File: config.mk
export PLATFORM = asap7
export DESIGN_NAME = spi_txn_scheduler
export DESIGN_NICKNAME = d
export VERILOG_FILES = /design/src/rtl/spi_txn_scheduler.sv
export SDC_FILE = /design/constraint.sdc
export NUM_CORES = 1
export LEC_CHECK = 0
export ABC_CLOCK_PERIOD_IN_PS = 240
export BUFFER_PORTS_ARGS = -buffer_cell BUFx2_ASAP7_75t_R
export CAP_MARGIN = 20
export CORE_ASPECT_RATIO = 0.6
export CORE_UTILIZATION = 47
export CORNER = TC
export DETAILED_ROUTE_END_ITERATION = 8
export GPL_TIMING_DRIVEN = 0
export PLACE_DENSITY = 0.78
export SLEW_MARGIN = 5
export SYNTH_ARGS = -nofsm -noshare
export SYNTH_HDL_FRONTEND = slang
export SYNTH_SLANG_ARGS = --single-unit
File: constraint.sdc
# times in ps, capacitances in fF
create_clock -name clk -period 240 [get_ports clk]
set_input_delay 48 -clock clk [delete_from_list [all_inputs] [get_ports clk]]
set_output_delay 48 -clock clk [all_outputs]
set_load 2 [all_outputs]
File: src/rtl/spi_txn_scheduler.sv
// Command/response scheduler in front of an SPI master: issues one frame per
// command, captures recvData on CS rise, enforces an inter-frame gap and a watchdog.
module spi_txn_scheduler #(
  parameter int DATA_WIDTH     = 32,
  parameter int GAP_CYCLES     = 4,
  parameter int TIMEOUT_CYCLES = 1024
) (
  input  logic                  clk,
  input  logic                  rst,
  input  logic                  cmd_valid,
  output logic                  cmd_ready,
  input  logic [DATA_WIDTH-1:0] cmd_data,
  output logic                  rsp_valid,
  input  logic                  rsp_ready,
  output logic [DATA_WIDTH-1:0] rsp_data,
  output logic                  rsp_timeout,
  output logic                  spi_sendStart,
  output logic [DATA_WIDTH-1:0] spi_sendData,
  input  logic                  spi_cs,
  input  logic [DATA_WIDTH-1:0] spi_recvData
);

  localparam int WD_W = $clog2(TIMEOUT_CYCLES);
  localparam logic [WD_W-1:0] WD_LAST  = WD_W'(TIMEOUT_CYCLES - 1);
  localparam logic [7:0]      GAP_LAST = 8'(GAP_CYCLES - 1);

  typedef enum logic [2:0] {
    IDLE,
    WAIT_CS_LO,
    BUSY,
    DONE,
    GAP,
    RESP
  } state_t;

  state_t          state;
  logic            csMeta;
  logic            csSync;
  logic [WD_W-1:0] wdCnt;
  logic [7:0]      gapCnt;

  always_ff @(posedge clk) begin
    if (rst) begin
      state         <= IDLE;
      cmd_ready     <= 1'b0;
      rsp_valid     <= 1'b0;
      rsp_data      <= '0;
      rsp_timeout   <= 1'b0;
      spi_sendStart <= 1'b0;
      spi_sendData  <= '0;
      csMeta        <= 1'b1;
      csSync        <= 1'b1;
      wdCnt         <= '0;
      gapCnt        <= '0;
    end else begin
      csMeta <= spi_cs;
      csSync <= csMeta;
      case (state)
        IDLE: begin
          if (cmd_valid && cmd_ready) begin
            spi_sendData  <= cmd_data;
            spi_sendStart <= 1'b1;
            cmd_ready     <= 1'b0;
            wdCnt         <= '0;
            state         <= WAIT_CS_LO;
          end else begin
            cmd_ready <= 1'b1;
          end
        end
        WAIT_CS_LO: begin
          if (!csSync) begin
            wdCnt <= '0;
            state <= BUSY;
          end else if (wdCnt == WD_LAST) begin
            spi_sendStart <= 1'b0;
            rsp_data      <= '0;
            rsp_timeout   <= 1'b1;
            gapCnt        <= '0;
            state         <= GAP;
          end else begin
            wdCnt <= wdCnt + 1'b1;
          end
        end
        BUSY: begin
          if (csSync) begin
            spi_sendStart <= 1'b0;
            gapCnt        <= '0;
            state         <= DONE;
          end else if (wdCnt == WD_LAST) begin
            spi_sendStart <= 1'b0;
            rsp_data      <= '0;
            rsp_timeout   <= 1'b1;
            gapCnt        <= '0;
            state         <= GAP;
          end else begin
            wdCnt <= wdCnt + 1'b1;
          end
        end
        DONE: begin
          // sendStart is already low here, so DONE counts as the first gap cycle
          rsp_data    <= spi_recvData;
          rsp_timeout <= 1'b0;
          gapCnt      <= 8'd1;
          state       <= GAP;
        end
        GAP: begin
          if (gapCnt >= GAP_LAST) begin
            rsp_valid <= 1'b1;
            state     <= RESP;
          end else if (gapCnt != '1) begin
            gapCnt <= gapCnt + 1'b1;
          end
        end
        RESP: begin
          if (rsp_ready) begin
            rsp_valid <= 1'b0;
            cmd_ready <= 1'b1;
            state     <= IDLE;
          end
        end
        default: state <= IDLE;
      endcase
    end
  end

endmodule

Word level (Yosys, flattened, before mapping)
Cells that the tools add are included.

operators by class
  add/sub/neg operators = 2
  $lt $le $gt $ge = 1
  equality and inequality tests = 14
  mux-type cells = 37
  reduce and logical (&&, ||, !) cells = 15

operator list
  kind                                                                                 number
  32-bit 2-to-1 mux                                                                    3
  32-bit case mux with 3 select lines                                                  1
  10-bit 2-to-1 mux                                                                    4
  8-bit 2-to-1 mux                                                                     5
  8-bit case mux with 4 select lines                                                   1
  10-bit case mux with 3 select lines                                                  1
  3-bit 2-to-1 mux                                                                     6
  3-bit case mux with 6 select lines                                                   1
  3-bit AND reduction                                                                  5
  2-bit inequality test, second input constant                                         7
  1-bit 2-to-1 mux                                                                     11
  10-bit by 1-bit adder with 10-bit output, second input constant                      1
  10-bit equality test, second input constant                                          1
  8-bit by 1-bit adder with 8-bit output, second input constant                        1
  8-bit by 2-bit greater-or-equal comparator with 1-bit output, second input constant  1
  8-bit inequality test, second input constant                                         1
  3-bit by 2-bit equality test with 1-bit output, second input constant                2
  3-bit equality test, second input constant                                           2
  1-bit case mux with 3 select lines                                                   2
  3-bit nonzero test                                                                   2
  1-bit case mux with 2 select lines                                                   2
  2-bit AND reduction                                                                  2
  4-bit AND reduction                                                                  1
  2-bit nonzero test                                                                   2
  other kinds (4)                                                                      4

storage, ports and cells
  flip-flop bits (word level) = 91
  bits of input ports = 69
  output and inout port bits = 68
  logic and storage cells = 80

Depth between registers and ports, before layout
Gate-level depths: netlist of the first run.

  depth in word-level cells = 4
  gate-level depth with buffers = 7
  gate-level depth less buffers = 5

Worst setup path after synthesis of the first run
Ideal clock, no wire load.

  path kind = reg2reg
  start point = register state[1]
  end point = register gapCnt[1]
  setup time = 6.5 ps
  arrival time = 264.2 ps
  data required time = 233.5 ps
  path slack = -30.6 ps
  cell stages (with the launch flop) = 8
  path buffers = 2
  clock period less this slack = 270.6 ps
  cell sequence = DFFHQNx1 > NAND2x1 > OR3x1 > OR2x2 > BUFx2 > AO221x1 > BUFx6f > AO221x2

on the way
  cells in the longest elaborated chain, start to end = 3
  elaborated cells on any way between the ends = 10
  classes of those cells = eq/ne: 7; mux: 1; reduce/logical: 2

RTL lines
  element                                                                       RTL line  RTL
  start: declaration                                                            36        state_t state;
  start signal: assignment                                                      44        state <= IDLE;
  start signal: assignment                                                      65        state <= WAIT_CS_LO;
  start signal: assignment                                                      73        state <= BUSY;
  3-bit equality test (tied with other cells)                                   58        case (state)
  4-bit nonzero test (no source line) or 2-bit inequality test (tied branches)  --
  4-bit AND reduction (no source line)                                          --
  end signal: assignment                                                        111       gapCnt <= gapCnt + 1'b1;
  end: declaration                                                              40        logic [7:0] gapCnt;

Parallel ways exist; a longest one is shown, timed or not.
A chain may end at the register's enable or synchronous reset.

Worst setup path in the final report of the first run
  start point = register state[1]
  end point = register rsp_data[13]

on the way
  cells in the longest elaborated chain, start to end = 3
  elaborated cells on any way between the ends = 8
  classes of those cells = eq/ne: 5; mux: 1; reduce/logical: 2

RTL lines
  element                                                                                                           RTL line  RTL
  3-bit by 2-bit equality test with 1-bit output or 3-bit by 1-bit equality test with 1-bit output (tied branches)  58
  2-bit inequality test (no source line) or 3-bit nonzero test (tied branches)                                      --
  3-bit AND reduction (no source line)                                                                              --
  end signal: assignment                                                                                            101       rsp_data <= spi_recvData;
  end: declaration                                                                                                  15        output logic [DATA_WIDTH-1:0] rsp_data,

Parallel ways exist; a longest one is shown, timed or not.

==> summary.txt, run 1 <==
Status -> finished, violations left
Failing checks -> negative setup slack
CTS tree -> built
Clock transition at the registers of the reported paths -> 30 ps
Number of global-route vias before repair -> 4514
Placed cells -> 625
Final hold violations -> 0
Htree depth -> 3
Avg Cell Area, Syn -> 0.1295 um^2
Startpoint types -> flop
Slew headroom -> 81.03%
Total Wirelength -> 1459 um
Clk root buf -> BUFx4
CTS buffer count -> 9
Max Cap Violations -> 0
Io pins -> 137
GP Congestion -> 0.5647
Max Clock Skew -> 4.626 ps
Setup WS pre-CTS -> -35.58 ps
Seq/Total Area, Yosys -> 47.77%
Synth Flop Type -> DFFHQNx1
Syn nets -> 498
GRT overflow -> 0
Post-route antenna net violation count -> 0
Core Rows -> 30
Max Root-Sink Buffers -> 2
Layout area overhead -> 39.84%
Max FO, Critical Path -> 7
Clk sinks -> 91
Footprint of the multi-input gates -> 23.63 um^2
Port Buf Inserts -> 136
Routed wl M4 -> 210 um
Data arrival, critical path -> 322 ps
# diodes -> 0
Pin count of the biggest net entering global routing -> 18
Synth cell types -> 30
Final Cycle Share -> 111.5%
Half-perimeter wire length after placement -> 1009 um
Reg area -> 26.54 um^2
Fin Hold WS -> 8.950 ps
Die footprint -> 167.1 um^2
Gate Count Post-Synth -> 429
CP endpoint kind -> flop
Post-DR vias/cell -> 6.957
WP data required -> 294 ps
Count of final setup violators -> 80
Power per cell area -> 12600 mW/mm^2
Slew Viols, Final -> 0
Worst Tran Pin Value -> 60.70 ps
Hold Path Class -> in -> reg
Core area -> 113.3 um^2
Maximum VDD drop -> 5.222 mV
RSZ-0062 raised after global routing -> true
Fmax -> 3736 MHz
Iteration-0 DRC count of the detailed router -> 122
Final worst setup slack -> -27.66 ps
Static Leak -> 78.99 nW
Drc violations -> 0
First-pass GRT wire length -> 2191 um
Die Ht -> 10.42 um
Crit path time final -> 267.7 ps
Synthesized cell area -> 55.55 um^2
Setup Crit Path Kind -> reg -> reg
Total number of vias -> 4898
Die boundary width -> 16.04 um
# fillers -> 528
Layout Nets -> 708
Worst skew pair latency -> 66 ps
Yosys warns -> 1
Initial Util -> 49.03%
Fraction of layout cells with a size suffix above 1 -> 51.86%
WL per Instance -> 2.072 um
Finished Layout Cells -> 704
GRT Total Usage -> 10.05%
Yosys reg bits -> 91
Routed wl M3 -> 684 um
Wl on M2 -> 500 um
DRT Pass-1 Iters -> 4
Asr flop ratio synth -> 0%
## power breakdown
part           leakage, nW  internal, mW  total (mW)  switching, mW
Sequential            20.1         0.471       0.485         0.0148
Clock                 2.82         0.141       0.315          0.174
Combinational         56.1        0.0986       0.178         0.0793
Total                 79.0         0.711       0.979          0.268
## cell type report
| type | instances | area share [%] |
|---|---|---|
| repair buffers | 203 | 20.89 |
| flip-flops and latches | 91 | 34.16 |
| clock buffers | 11 | 2.008 |
| plain buffers | 26 | 3.679 |
| inverters | 92 | 5.330 |
| well taps | 60 | 2.252 |
| clock inverters | 5 | 1.258 |
| multi-input cells | 216 | 30.42 |
## logic make-up (layout without fill, tap and decap cells)
kind of cell,count (synthesis),count (layout),synth area share [%]
buf+inv,122,337,11.55
simple gates,101,101,16.75
flops,91,91,47.77
compound gates,115,115,23.94
## synthesized netlist by cell type (2+ instances only)
cell      count  area (um^2)
AND2x2        4       0.3499
AO21x1       15        1.312
OA211x2      43        5.016
AND4x1        5       0.5103
BUFx3         3       0.2624
AOI21x1       6       0.6998
BUFx6f        2       0.2916
DFFHQNx1     91        26.54
OR2x4         3       0.3499
NAND2x1      41        3.587
BUFx2        25        1.823
OR4x1         4       0.4082
OAI21x1       6       0.6998
AND3x1       15        1.312
AO32x1       33        3.849
OA21x2        6       0.6124
OA31x2        3       0.6561
INVx1        91        3.980
NOR2x1       12        1.050
AO221x1       2       0.2916
OR3x1         8       0.6998
OR2x2         3       0.2624
## critical path: stages (launching register included)
cell	delay, ps
DFFHQNx1	72
BUFx3	27
NAND2x1	9
OA211x2	41
AO21x2	30
NOR2x2	20
BUFx3	27
AO32x1	28
## per-stage QoR
step	cell area, um^2	total power [mW]	setup TNS, ps	utilization [%]
after floorplan	55.83	0.5931	-746.4	-
after CTS	73.92	0.9520	-1346	65.25
final	77.68	0.9788	-1556	68.57
after detailed placement	67.49	0.6408	-2042	59.58
after global placement	67.49	0.6389	-1982	59.58
after global routing	77.68	0.9977	-2085	68.57
## state kept, by name, summed over array words and instances (netlist names), 3 cells and up
name,flops
rsp_data,32
spi_sendData,32
wdCnt,10
gapCnt,8
state,3
## final timing paths
kind	endpoint	depth (start not counted)	slack, ps	from
worst min register to register	csSync$_SDFF_PP1_	1	44	csMeta$_SDFF_PP1_
worst max register to register	rsp_data[13]$_SDFFE_PP0P_	7	-28	state[1]$_SDFFE_PP0P_
worst max-delay path	rsp_data[13]$_SDFFE_PP0P_	7	-28	state[1]$_SDFFE_PP0P_
worst min-delay path	spi_sendData[5]$_SDFFE_PP0P_	2	9	cmd_data[5]
## metal layers
metal | GRT usage (%) | vias up | share of wire [%]
M7 | 0 | - | 0
M6 | 0 | 0 | 0
M5 | 3.009 | 0 | 4.4
M4 | 5.641 | 99 | 14
M3 | 19.26 | 403 | 47
M2 | 21.32 | 2525 | 34
M1 | - | 1871 | -
## timing repair
item,4_1_cts,5_1_grt
hold buffers,23,10
resized for setup,18,53
setup buffers,19,9
hold endpoints to repair,23,10
setup endpoints to repair,83,86
pin swaps,14,31
gates cloned,2,5
## layout by cell type (no fill, tap or decap), types with 3 or more instances in the layout
cell type	n
BUFx2	181
OAI21x1	6
AND2x2	3
BUFx3	29
DFFHQNx1	91
BUFx12f	5
AOI21x1	6
BUFx4	9
NOR2x1	10
AND3x1	13
AO21x1	12
BUFx6f	14
NAND2x2	10
OR3x1	8
OR4x1	3
INVx2	3
INVx1	88
AO32x1	33
OR2x2	3
AND4x1	5
OA31x2	3
OA21x2	6
OA211x2	43
NAND2x1	31
AO21x2	3
Note: power is estimated with default switching activity, not from simulation.
==> run 2, diff against run 1 <==
--- a/config.mk
+++ b/config.mk
@@ -5,15 +5,15 @@
 export SDC_FILE = /design/constraint.sdc
 export NUM_CORES = 1
 export LEC_CHECK = 0
-export ABC_CLOCK_PERIOD_IN_PS = 240
+export ABC_CLOCK_PERIOD_IN_PS = 322
 export BUFFER_PORTS_ARGS = -buffer_cell BUFx2_ASAP7_75t_R
 export CAP_MARGIN = 20
 export CORE_ASPECT_RATIO = 0.6
-export CORE_UTILIZATION = 47
+export CORE_UTILIZATION = 50
 export CORNER = TC
 export DETAILED_ROUTE_END_ITERATION = 8
 export GPL_TIMING_DRIVEN = 0
-export PLACE_DENSITY = 0.78
+export PLACE_DENSITY = 0.79
 export SLEW_MARGIN = 5
 export SYNTH_ARGS = -nofsm -noshare
 export SYNTH_HDL_FRONTEND = slang
==> constraint.sdc (replaced) <==
# times in ps, capacitances in fF
create_clock -name clk -period 322 [get_ports clk]
set_input_delay 64.4 -clock clk [delete_from_list [all_inputs] [get_ports clk]]
set_output_delay 64.4 -clock clk [all_outputs]
set_load 2 [all_outputs]
==> run 2 against run 1 <==
  * Flip-flop and latch count unchanged
  * Global-route usage decreased by 0.50 points
  * Register-to-register slack improved by 55 ps
  * Core utilization decreased by 3.4 points
  * The flow now finishes without violations
  * Cell count decreased by 9.4%
  * Power decreased by 31%
  * Via count decreased by 9.4%
  * Sequential power decreased by 26%
  * Sequential share of layout area increased by 4.2 points
==> summary.txt, run 2 (same netlist as run 1, synthesis figures left out) <==
GP Congestion -> 0.5618
Final worst setup slack -> 27.59 ps
Cell family with most CP delay -> simple AND/OR/NAND/NOR gates
Initial Util -> 52.34%
Placed cells -> 623
Setup Crit Path Kind -> reg -> reg
Top Registers -> rsp_data: 32 flops, spi_sendData: 32 flops, wdCnt: 10 flops
Fin area -> 69.18 um^2
DP Area -> 67.16 um^2
Total Wirelength -> 1238 um
Crit-path cells -> NAND2x1 > OR4x1 > BUFx3 > BUFx2 > NAND2x1 > OA211x2
CTS buffer count -> 9
Worst Tran Pin Value -> 76.35 ps
WP data required -> 376 ps
Routed wl M3 -> 497 um
DRT Pass-1 Iters -> 4
Port Buf Inserts -> 136
Post-CTS Setup Bufs -> 0
CTS resizes -> 0
Drc violations -> 0
Slowest stage delay, CP -> 77 ps
Max Cap Violations -> 0
CTS Hold Buffers Added -> 0
Slew headroom -> 76.14%
Setup WS pre-CTS -> 30.98 ps
CP most frequent cell -> NAND2x1
Die boundary width -> 15.61 um
Count of final setup violators -> 0
Worst skew pair latency -> 65 ps
Slew Viols, Final -> 0
Half-perimeter wire length after placement -> 966.2 um
Static Leak -> 64.56 nW
Iteration-0 DRC count of the detailed router -> 111
Final hold violations -> 0
Post-route antenna net violation count -> 0
Clk root buf -> BUFx4
Finished Layout Cells -> 638
WL per Instance -> 1.940 um
Most common cell after layout, fill and taps aside -> BUFx2
Max Root-Sink Buffers -> 2
Max Clock Skew -> 4.419 ps
Fraction of layout cells with a size suffix above 1 -> 42.76%
Final Cycle Share -> 91.43%
CTS tree -> built
Core Rows -> 29
Total number of vias -> 4436
GRT Total Usage -> 9.553%
Crit path time final -> 294.4 ps
Pin count of the biggest net entering global routing -> 16
First-pass GRT wire length -> 1936 um
# diodes -> 0
Clock transition at the registers of the reported paths -> 29 ps
Die footprint -> 158.6 um^2
Data arrival, critical path -> 348 ps
Maximum VDD drop -> 4.114 mV
Cell with the largest stage delay on the worst path -> DFFHQNx1
Startpoint types -> flop
Status -> complete, no violations
CP endpoint kind -> flop
Fmax -> 3397 MHz
Clk sinks -> 91
Layout area overhead -> 24.54%
Power per cell area -> 9704 mW/mm^2
Io pins -> 137
Htree depth -> 3
Post-DR vias/cell -> 6.953
Most frequent cells in the layout -> BUFx2, INVx1, DFFHQNx1
Setup tns final -> 0 ps
Die Ht -> 10.16 um
Layout Nets -> 645
RSZ-0062 raised after global routing -> false
Worst path bufs/invs -> 2
Number of global-route vias before repair -> 4185
Hold Path Class -> in -> reg
Post-layout util -> 65.19%
Core area -> 106.1 um^2
GRT overflow -> 0
Routed wl M4 -> 201 um
Max FO, Critical Path -> 10
Wl on M2 -> 472 um
==> run 2: changes by cell type in the layout (fill, tap and decap cells not counted), moves of 3 or more <==
cell / before / now
AO21x1: 12 / 15
AO21x2: 3 / 0
BUFx12f: 5 / 0
BUFx2: 181 / 162
BUFx3: 29 / 3
BUFx6f: 14 / 2
INVx1: 88 / 91
NAND2x1: 31 / 41
NAND2x2: 10 / 0
==> run 2: routing by layer <==
metal	track usage, %	vias up	part of all wire (%)
M1	-	1745	-
M2	21.29	2245	38
M3	15.73	350	40
M4	6.255	96	16
M5	4.099	0	5.4
M6	0	0	0
M7	0	-	0
==> run 2: path summary, 6_finish.rpt <==
kind	slack, ps	depth (start not counted)	startpoint	endpoint
setup / recovery	28	6	state[1]$_SDFFE_PP0P_	spi_sendData[8]$_SDFFE_PP0P_
hold / removal	18	2	spi_recvData[31]	rsp_data[31]$_SDFFE_PP0P_
setup reg to reg	28	6	state[1]$_SDFFE_PP0P_	spi_sendData[8]$_SDFFE_PP0P_
hold reg to reg	42	1	csMeta$_SDFF_PP1_	csSync$_SDFF_PP1_
==> run 2: area by class of cell <==
type                            count  area, um^2
Fill cell                         546       36.95
Sequential cell                    91       26.54
Multi-Input combinational cell    216       22.60
Timing Repair Buffer              136       9.914
Inverter                           92       4.039
Buffer                             30       2.377
Tap cell                           58       1.691
Clock buffer                       11       1.429
Clock inverter                      4      0.5978
==> run 2: where the power goes <==
part	total (mW)	leakage, nW	internal (mW)	switching, mW
registers	0.361	20.1	0.351	0.00961
logic	0.101	42.2	0.0515	0.0500
clock network	0.209	2.32	0.0918	0.117
total	0.671	64.6	0.494	0.177
==> run 2: through the flow <==
step	power, mW	hold slack (ps)
finish	0.6713	17.69
global route	0.6883	13.52
CTS	0.6729	17.53
detailed placement	0.4762	46.35
global placement	0.4747	46.18
floorplan	0.4409	45.68
==> run 3, diff against run 2 <==
--- a/config.mk
+++ b/config.mk
@@ -5,6 +5,7 @@
 export SDC_FILE = /design/constraint.sdc
 export NUM_CORES = 1
 export LEC_CHECK = 0
+export ABC_AREA = 1
 export ABC_CLOCK_PERIOD_IN_PS = 322
 export BUFFER_PORTS_ARGS = -buffer_cell BUFx2_ASAP7_75t_R
 export CAP_MARGIN = 20
@@ -13,7 +14,7 @@
 export CORNER = TC
 export DETAILED_ROUTE_END_ITERATION = 8
 export GPL_TIMING_DRIVEN = 0
-export PLACE_DENSITY = 0.79
+export PLACE_DENSITY_LB_ADDON = 0.15
 export SLEW_MARGIN = 5
 export SYNTH_ARGS = -nofsm -noshare
 export SYNTH_HDL_FRONTEND = slang
==> run 3 against run 2 <==
  * Power increased by 58%
  * Worst setup slack got worse by 3.8 ps
  * Register-to-register slack got worse by 4 ps
  * Clock skew increased by 0.67 ps
  * Largest power group unchanged
==> summary.txt, run 3 <==
Synth top area share -> 40.26%
First-pass GRT wire length -> 2107 um
Most frequent cells in the layout -> BUFx2, INVx1, DFFHQNx1
Data arrival, critical path -> 350 ps
Start of the worst register-to-register path -> state[2]$_SDFFE_PP0P_
RSZ-0062 raised after global routing -> false
Synthesized cell area -> 65.92 um^2
Drc violations -> 0
Post-route antenna net violation count -> 0
Worst skew pair latency -> 66 ps
Avg Cell Area, Syn -> 0.1270 um^2
Core area -> 127.8 um^2
Fraction of layout cells with a size suffix above 1 -> 41.49%
Post-CTS Setup Bufs -> 0
Number of global-route vias before repair -> 4544
Port Buf Inserts -> 135
Max Root-Sink Buffers -> 2
CP most frequent cell -> AOI21x1
Max FO, Critical Path -> 8
GRT Total Usage -> 8.706%
Initial Util -> 51.56%
Half-perimeter wire length after placement -> 1015 um
Layout Nets -> 734
Htree depth -> 3
Finished Layout Cells -> 734
WHS Endpoint -> spi_sendData[9]$_SDFFE_PP0P_
Setup tns final -> 0 ps
DRT Pass-1 Iters -> 4
Cell with the largest stage delay on the worst path -> DFFHQNx1
Largest family of logic cells by synthesized area -> compound AO/OA/AOI/OAI gates
Pin count of the biggest net entering global routing -> 16
Yosys warns -> 1
Crit path time final -> 298.2 ps
Status -> complete, no violations
Setup Crit Path Kind -> reg -> reg
Clk sinks -> 91
Maximum VDD drop -> 4.173 mV
Yosys reg bits -> 91
CTS resizes -> 0
Final Cycle Share -> 92.60%
Slowest stage delay, CP -> 63 ps
# diodes -> 0
Die Ht -> 10.89 um
Synth Flop Type -> DFFHQNx1
GP Congestion -> 0.5439
Total number of vias -> 4752
Die boundary width -> 16.82 um
Total Wirelength -> 1275 um
Hold path cells -> 2
R2R Setup Slk -> 24 ps
Max Clock Skew -> 5.090 ps
Power per cell area -> 13330 mW/mm^2
Top Registers -> rsp_data: 32 flops, spi_sendData: 32 flops, wdCnt: 10 flops
Max Cap Violations -> 0
Post-synthesis simple-gate area fraction -> 19.93%
Reg area -> 26.54 um^2
WL per Instance -> 1.737 um
Placed cells -> 718
Commonest cells in the netlist -> DFFHQNx1, INVx1, OA21x2
Area contributors post-synth -> DFFHQNx1, OA21x2, AOI21x1
Asr flop ratio synth -> 0%
Fmax -> 3354 MHz
Die footprint -> 183.2 um^2
Adder-cell share of the synthesized area -> 0%
Slew headroom -> 76.72%
Final hold violations -> 0
CTS tree -> built
Cell taking the most area after synthesis -> DFFHQNx1
Io pins -> 137
WP data required -> 374 ps
Seq/Total Area, Yosys -> 40.26%
Footprint of the multi-input gates -> 32.24 um^2
CTS Hold Buffers Added -> 0
Crit-path cells -> BUFx12f > NAND3x2 > NOR2x2 > INVx3 > AOI21x1 > AOI21x1 > INVx2 > AOI21x1
Layout area overhead -> 20.66%
Slew Viols, Final -> 0
Reg2reg path depth -> 8
Worst Tran Pin Value -> 74.48 ps
Core Rows -> 32
Compound-gate portion of the synthesized area -> 28.73%
Gate Count Post-Synth -> 519
Iteration-0 DRC count of the detailed router -> 89
GRT overflow -> 0
Synth cell types -> 28
Count of final setup violators -> 0
# fillers -> 699
XOR/XNOR share of the synthesized area -> 0.2433%
Hold Path Class -> in -> reg
Worst R2R End -> wdCnt[9]$_SDFFE_PP0P_
Clock transition at the registers of the reported paths -> 31 ps
Startpoint types -> flop
Most common cell after layout, fill and taps aside -> BUFx2
Hold path start -> cmd_data[9]
Clk root buf -> BUFx4
CTS buffer count -> 9
Post-DR vias/cell -> 6.474
Static Leak -> 77.55 nW
Syn nets -> 588
CP endpoint kind -> flop
## run 3: changes by cell type after synthesis, sizes merged, moves of 5 or more
cell	previous run	this run
AND3	15	9
AND4	6	1
AO21	15	9
AO32	33	0
AOI21	6	50
INV	92	98
NAND2	41	50
NAND3	1	7
NOR2	12	36
NOR3	1	6
OA21	6	69
OA211	43	0
OAI21	6	44
OR4	5	0
## run 3: final cells by class
class                           instances  share of cell area, %
Multi-Input combinational cell        302                  40.53
Sequential cell                        91                  33.36
Timing Repair Buffer                  135                  12.37
Inverter                               98                  5.591
Buffer                                 28                  3.391
Tap cell                               64                  2.346
Clock buffer                           12                  1.943
Clock inverter                          4                 0.4583
## run 3: cells by family after synthesis
group,count (synthesis)
xor+xnor,1
flops,91
simple gates,128
compound gates,173
buf+inv,126
## run 3: where the power goes
part	total, mW	switching (mW)	internal, mW	leakage, nW
Sequential	0.439	0.0200	0.419	20.1
Combinational	0.406	0.231	0.174	55.0
Clock	0.215	0.119	0.0967	2.43
Total	1.06	0.370	0.690	77.6
## run 3: how the worst max path moves through the flow
stage | from | endpoint
5_1_grt | state[2]$_SDFFE_PP0P_ | wdCnt[1]$_SDFFE_PP0P_
6_report | state[2]$_SDFFE_PP0P_ | wdCnt[9]$_SDFFE_PP0P_
2_1_floorplan | wdCnt[1]$_SDFFE_PP0P_ | rsp_data[22]$_SDFFE_PP0P_
3_5_place_dp | state[2]$_SDFFE_PP0P_ | wdCnt[9]$_SDFFE_PP0P_
4_1_cts | wdCnt[1]$_SDFFE_PP0P_ | rsp_data[31]$_SDFFE_PP0P_
3_3_place_gp | state[2]$_SDFFE_PP0P_ | wdCnt[9]$_SDFFE_PP0P_
## run 3: critical path, delay by kind of cell (launching register included)
| family | cells | cell delay [ps] |
|---|---|---|
| AO/OA/AOI/OAI | 3 | 88 |
| buffers and inverters | 3 | 78 |
| flip-flops | 1 | 63 |
| AND/OR/NAND/NOR | 2 | 49 |
## run 3: stage by stage
| step | util (%) | cell area, um^2 | power, mW | hold WS [ps] | setup slack [ps] |
|---|---|---|---|---|---|
| finish | 62.21 | 79.53 | 1.060 | 15.47 | 23.82 |
| CTS | 62.21 | 79.53 | 1.065 | 15.85 | 27.36 |
| floorplan | - | 65.92 | 0.7703 | 45.68 | 50.03 |
| global placement | 60.72 | 77.62 | 0.8564 | 46.75 | 29.47 |
| detailed placement | 60.72 | 77.62 | 0.8609 | 46.71 | 26.68 |
| global route | 62.21 | 79.53 | 1.093 | 10.88 | 12.77 |
## run 3: routing by layer
metal  vias up  global-route usage (%)  routed length, um
M7           -                       0                  0
M6           0                       0                  0
M5           0                   3.332                 69
M4          95                   3.582                132
M3         286                   14.37                530
M2        2441                   21.77                542
M1        1930                       -                  -
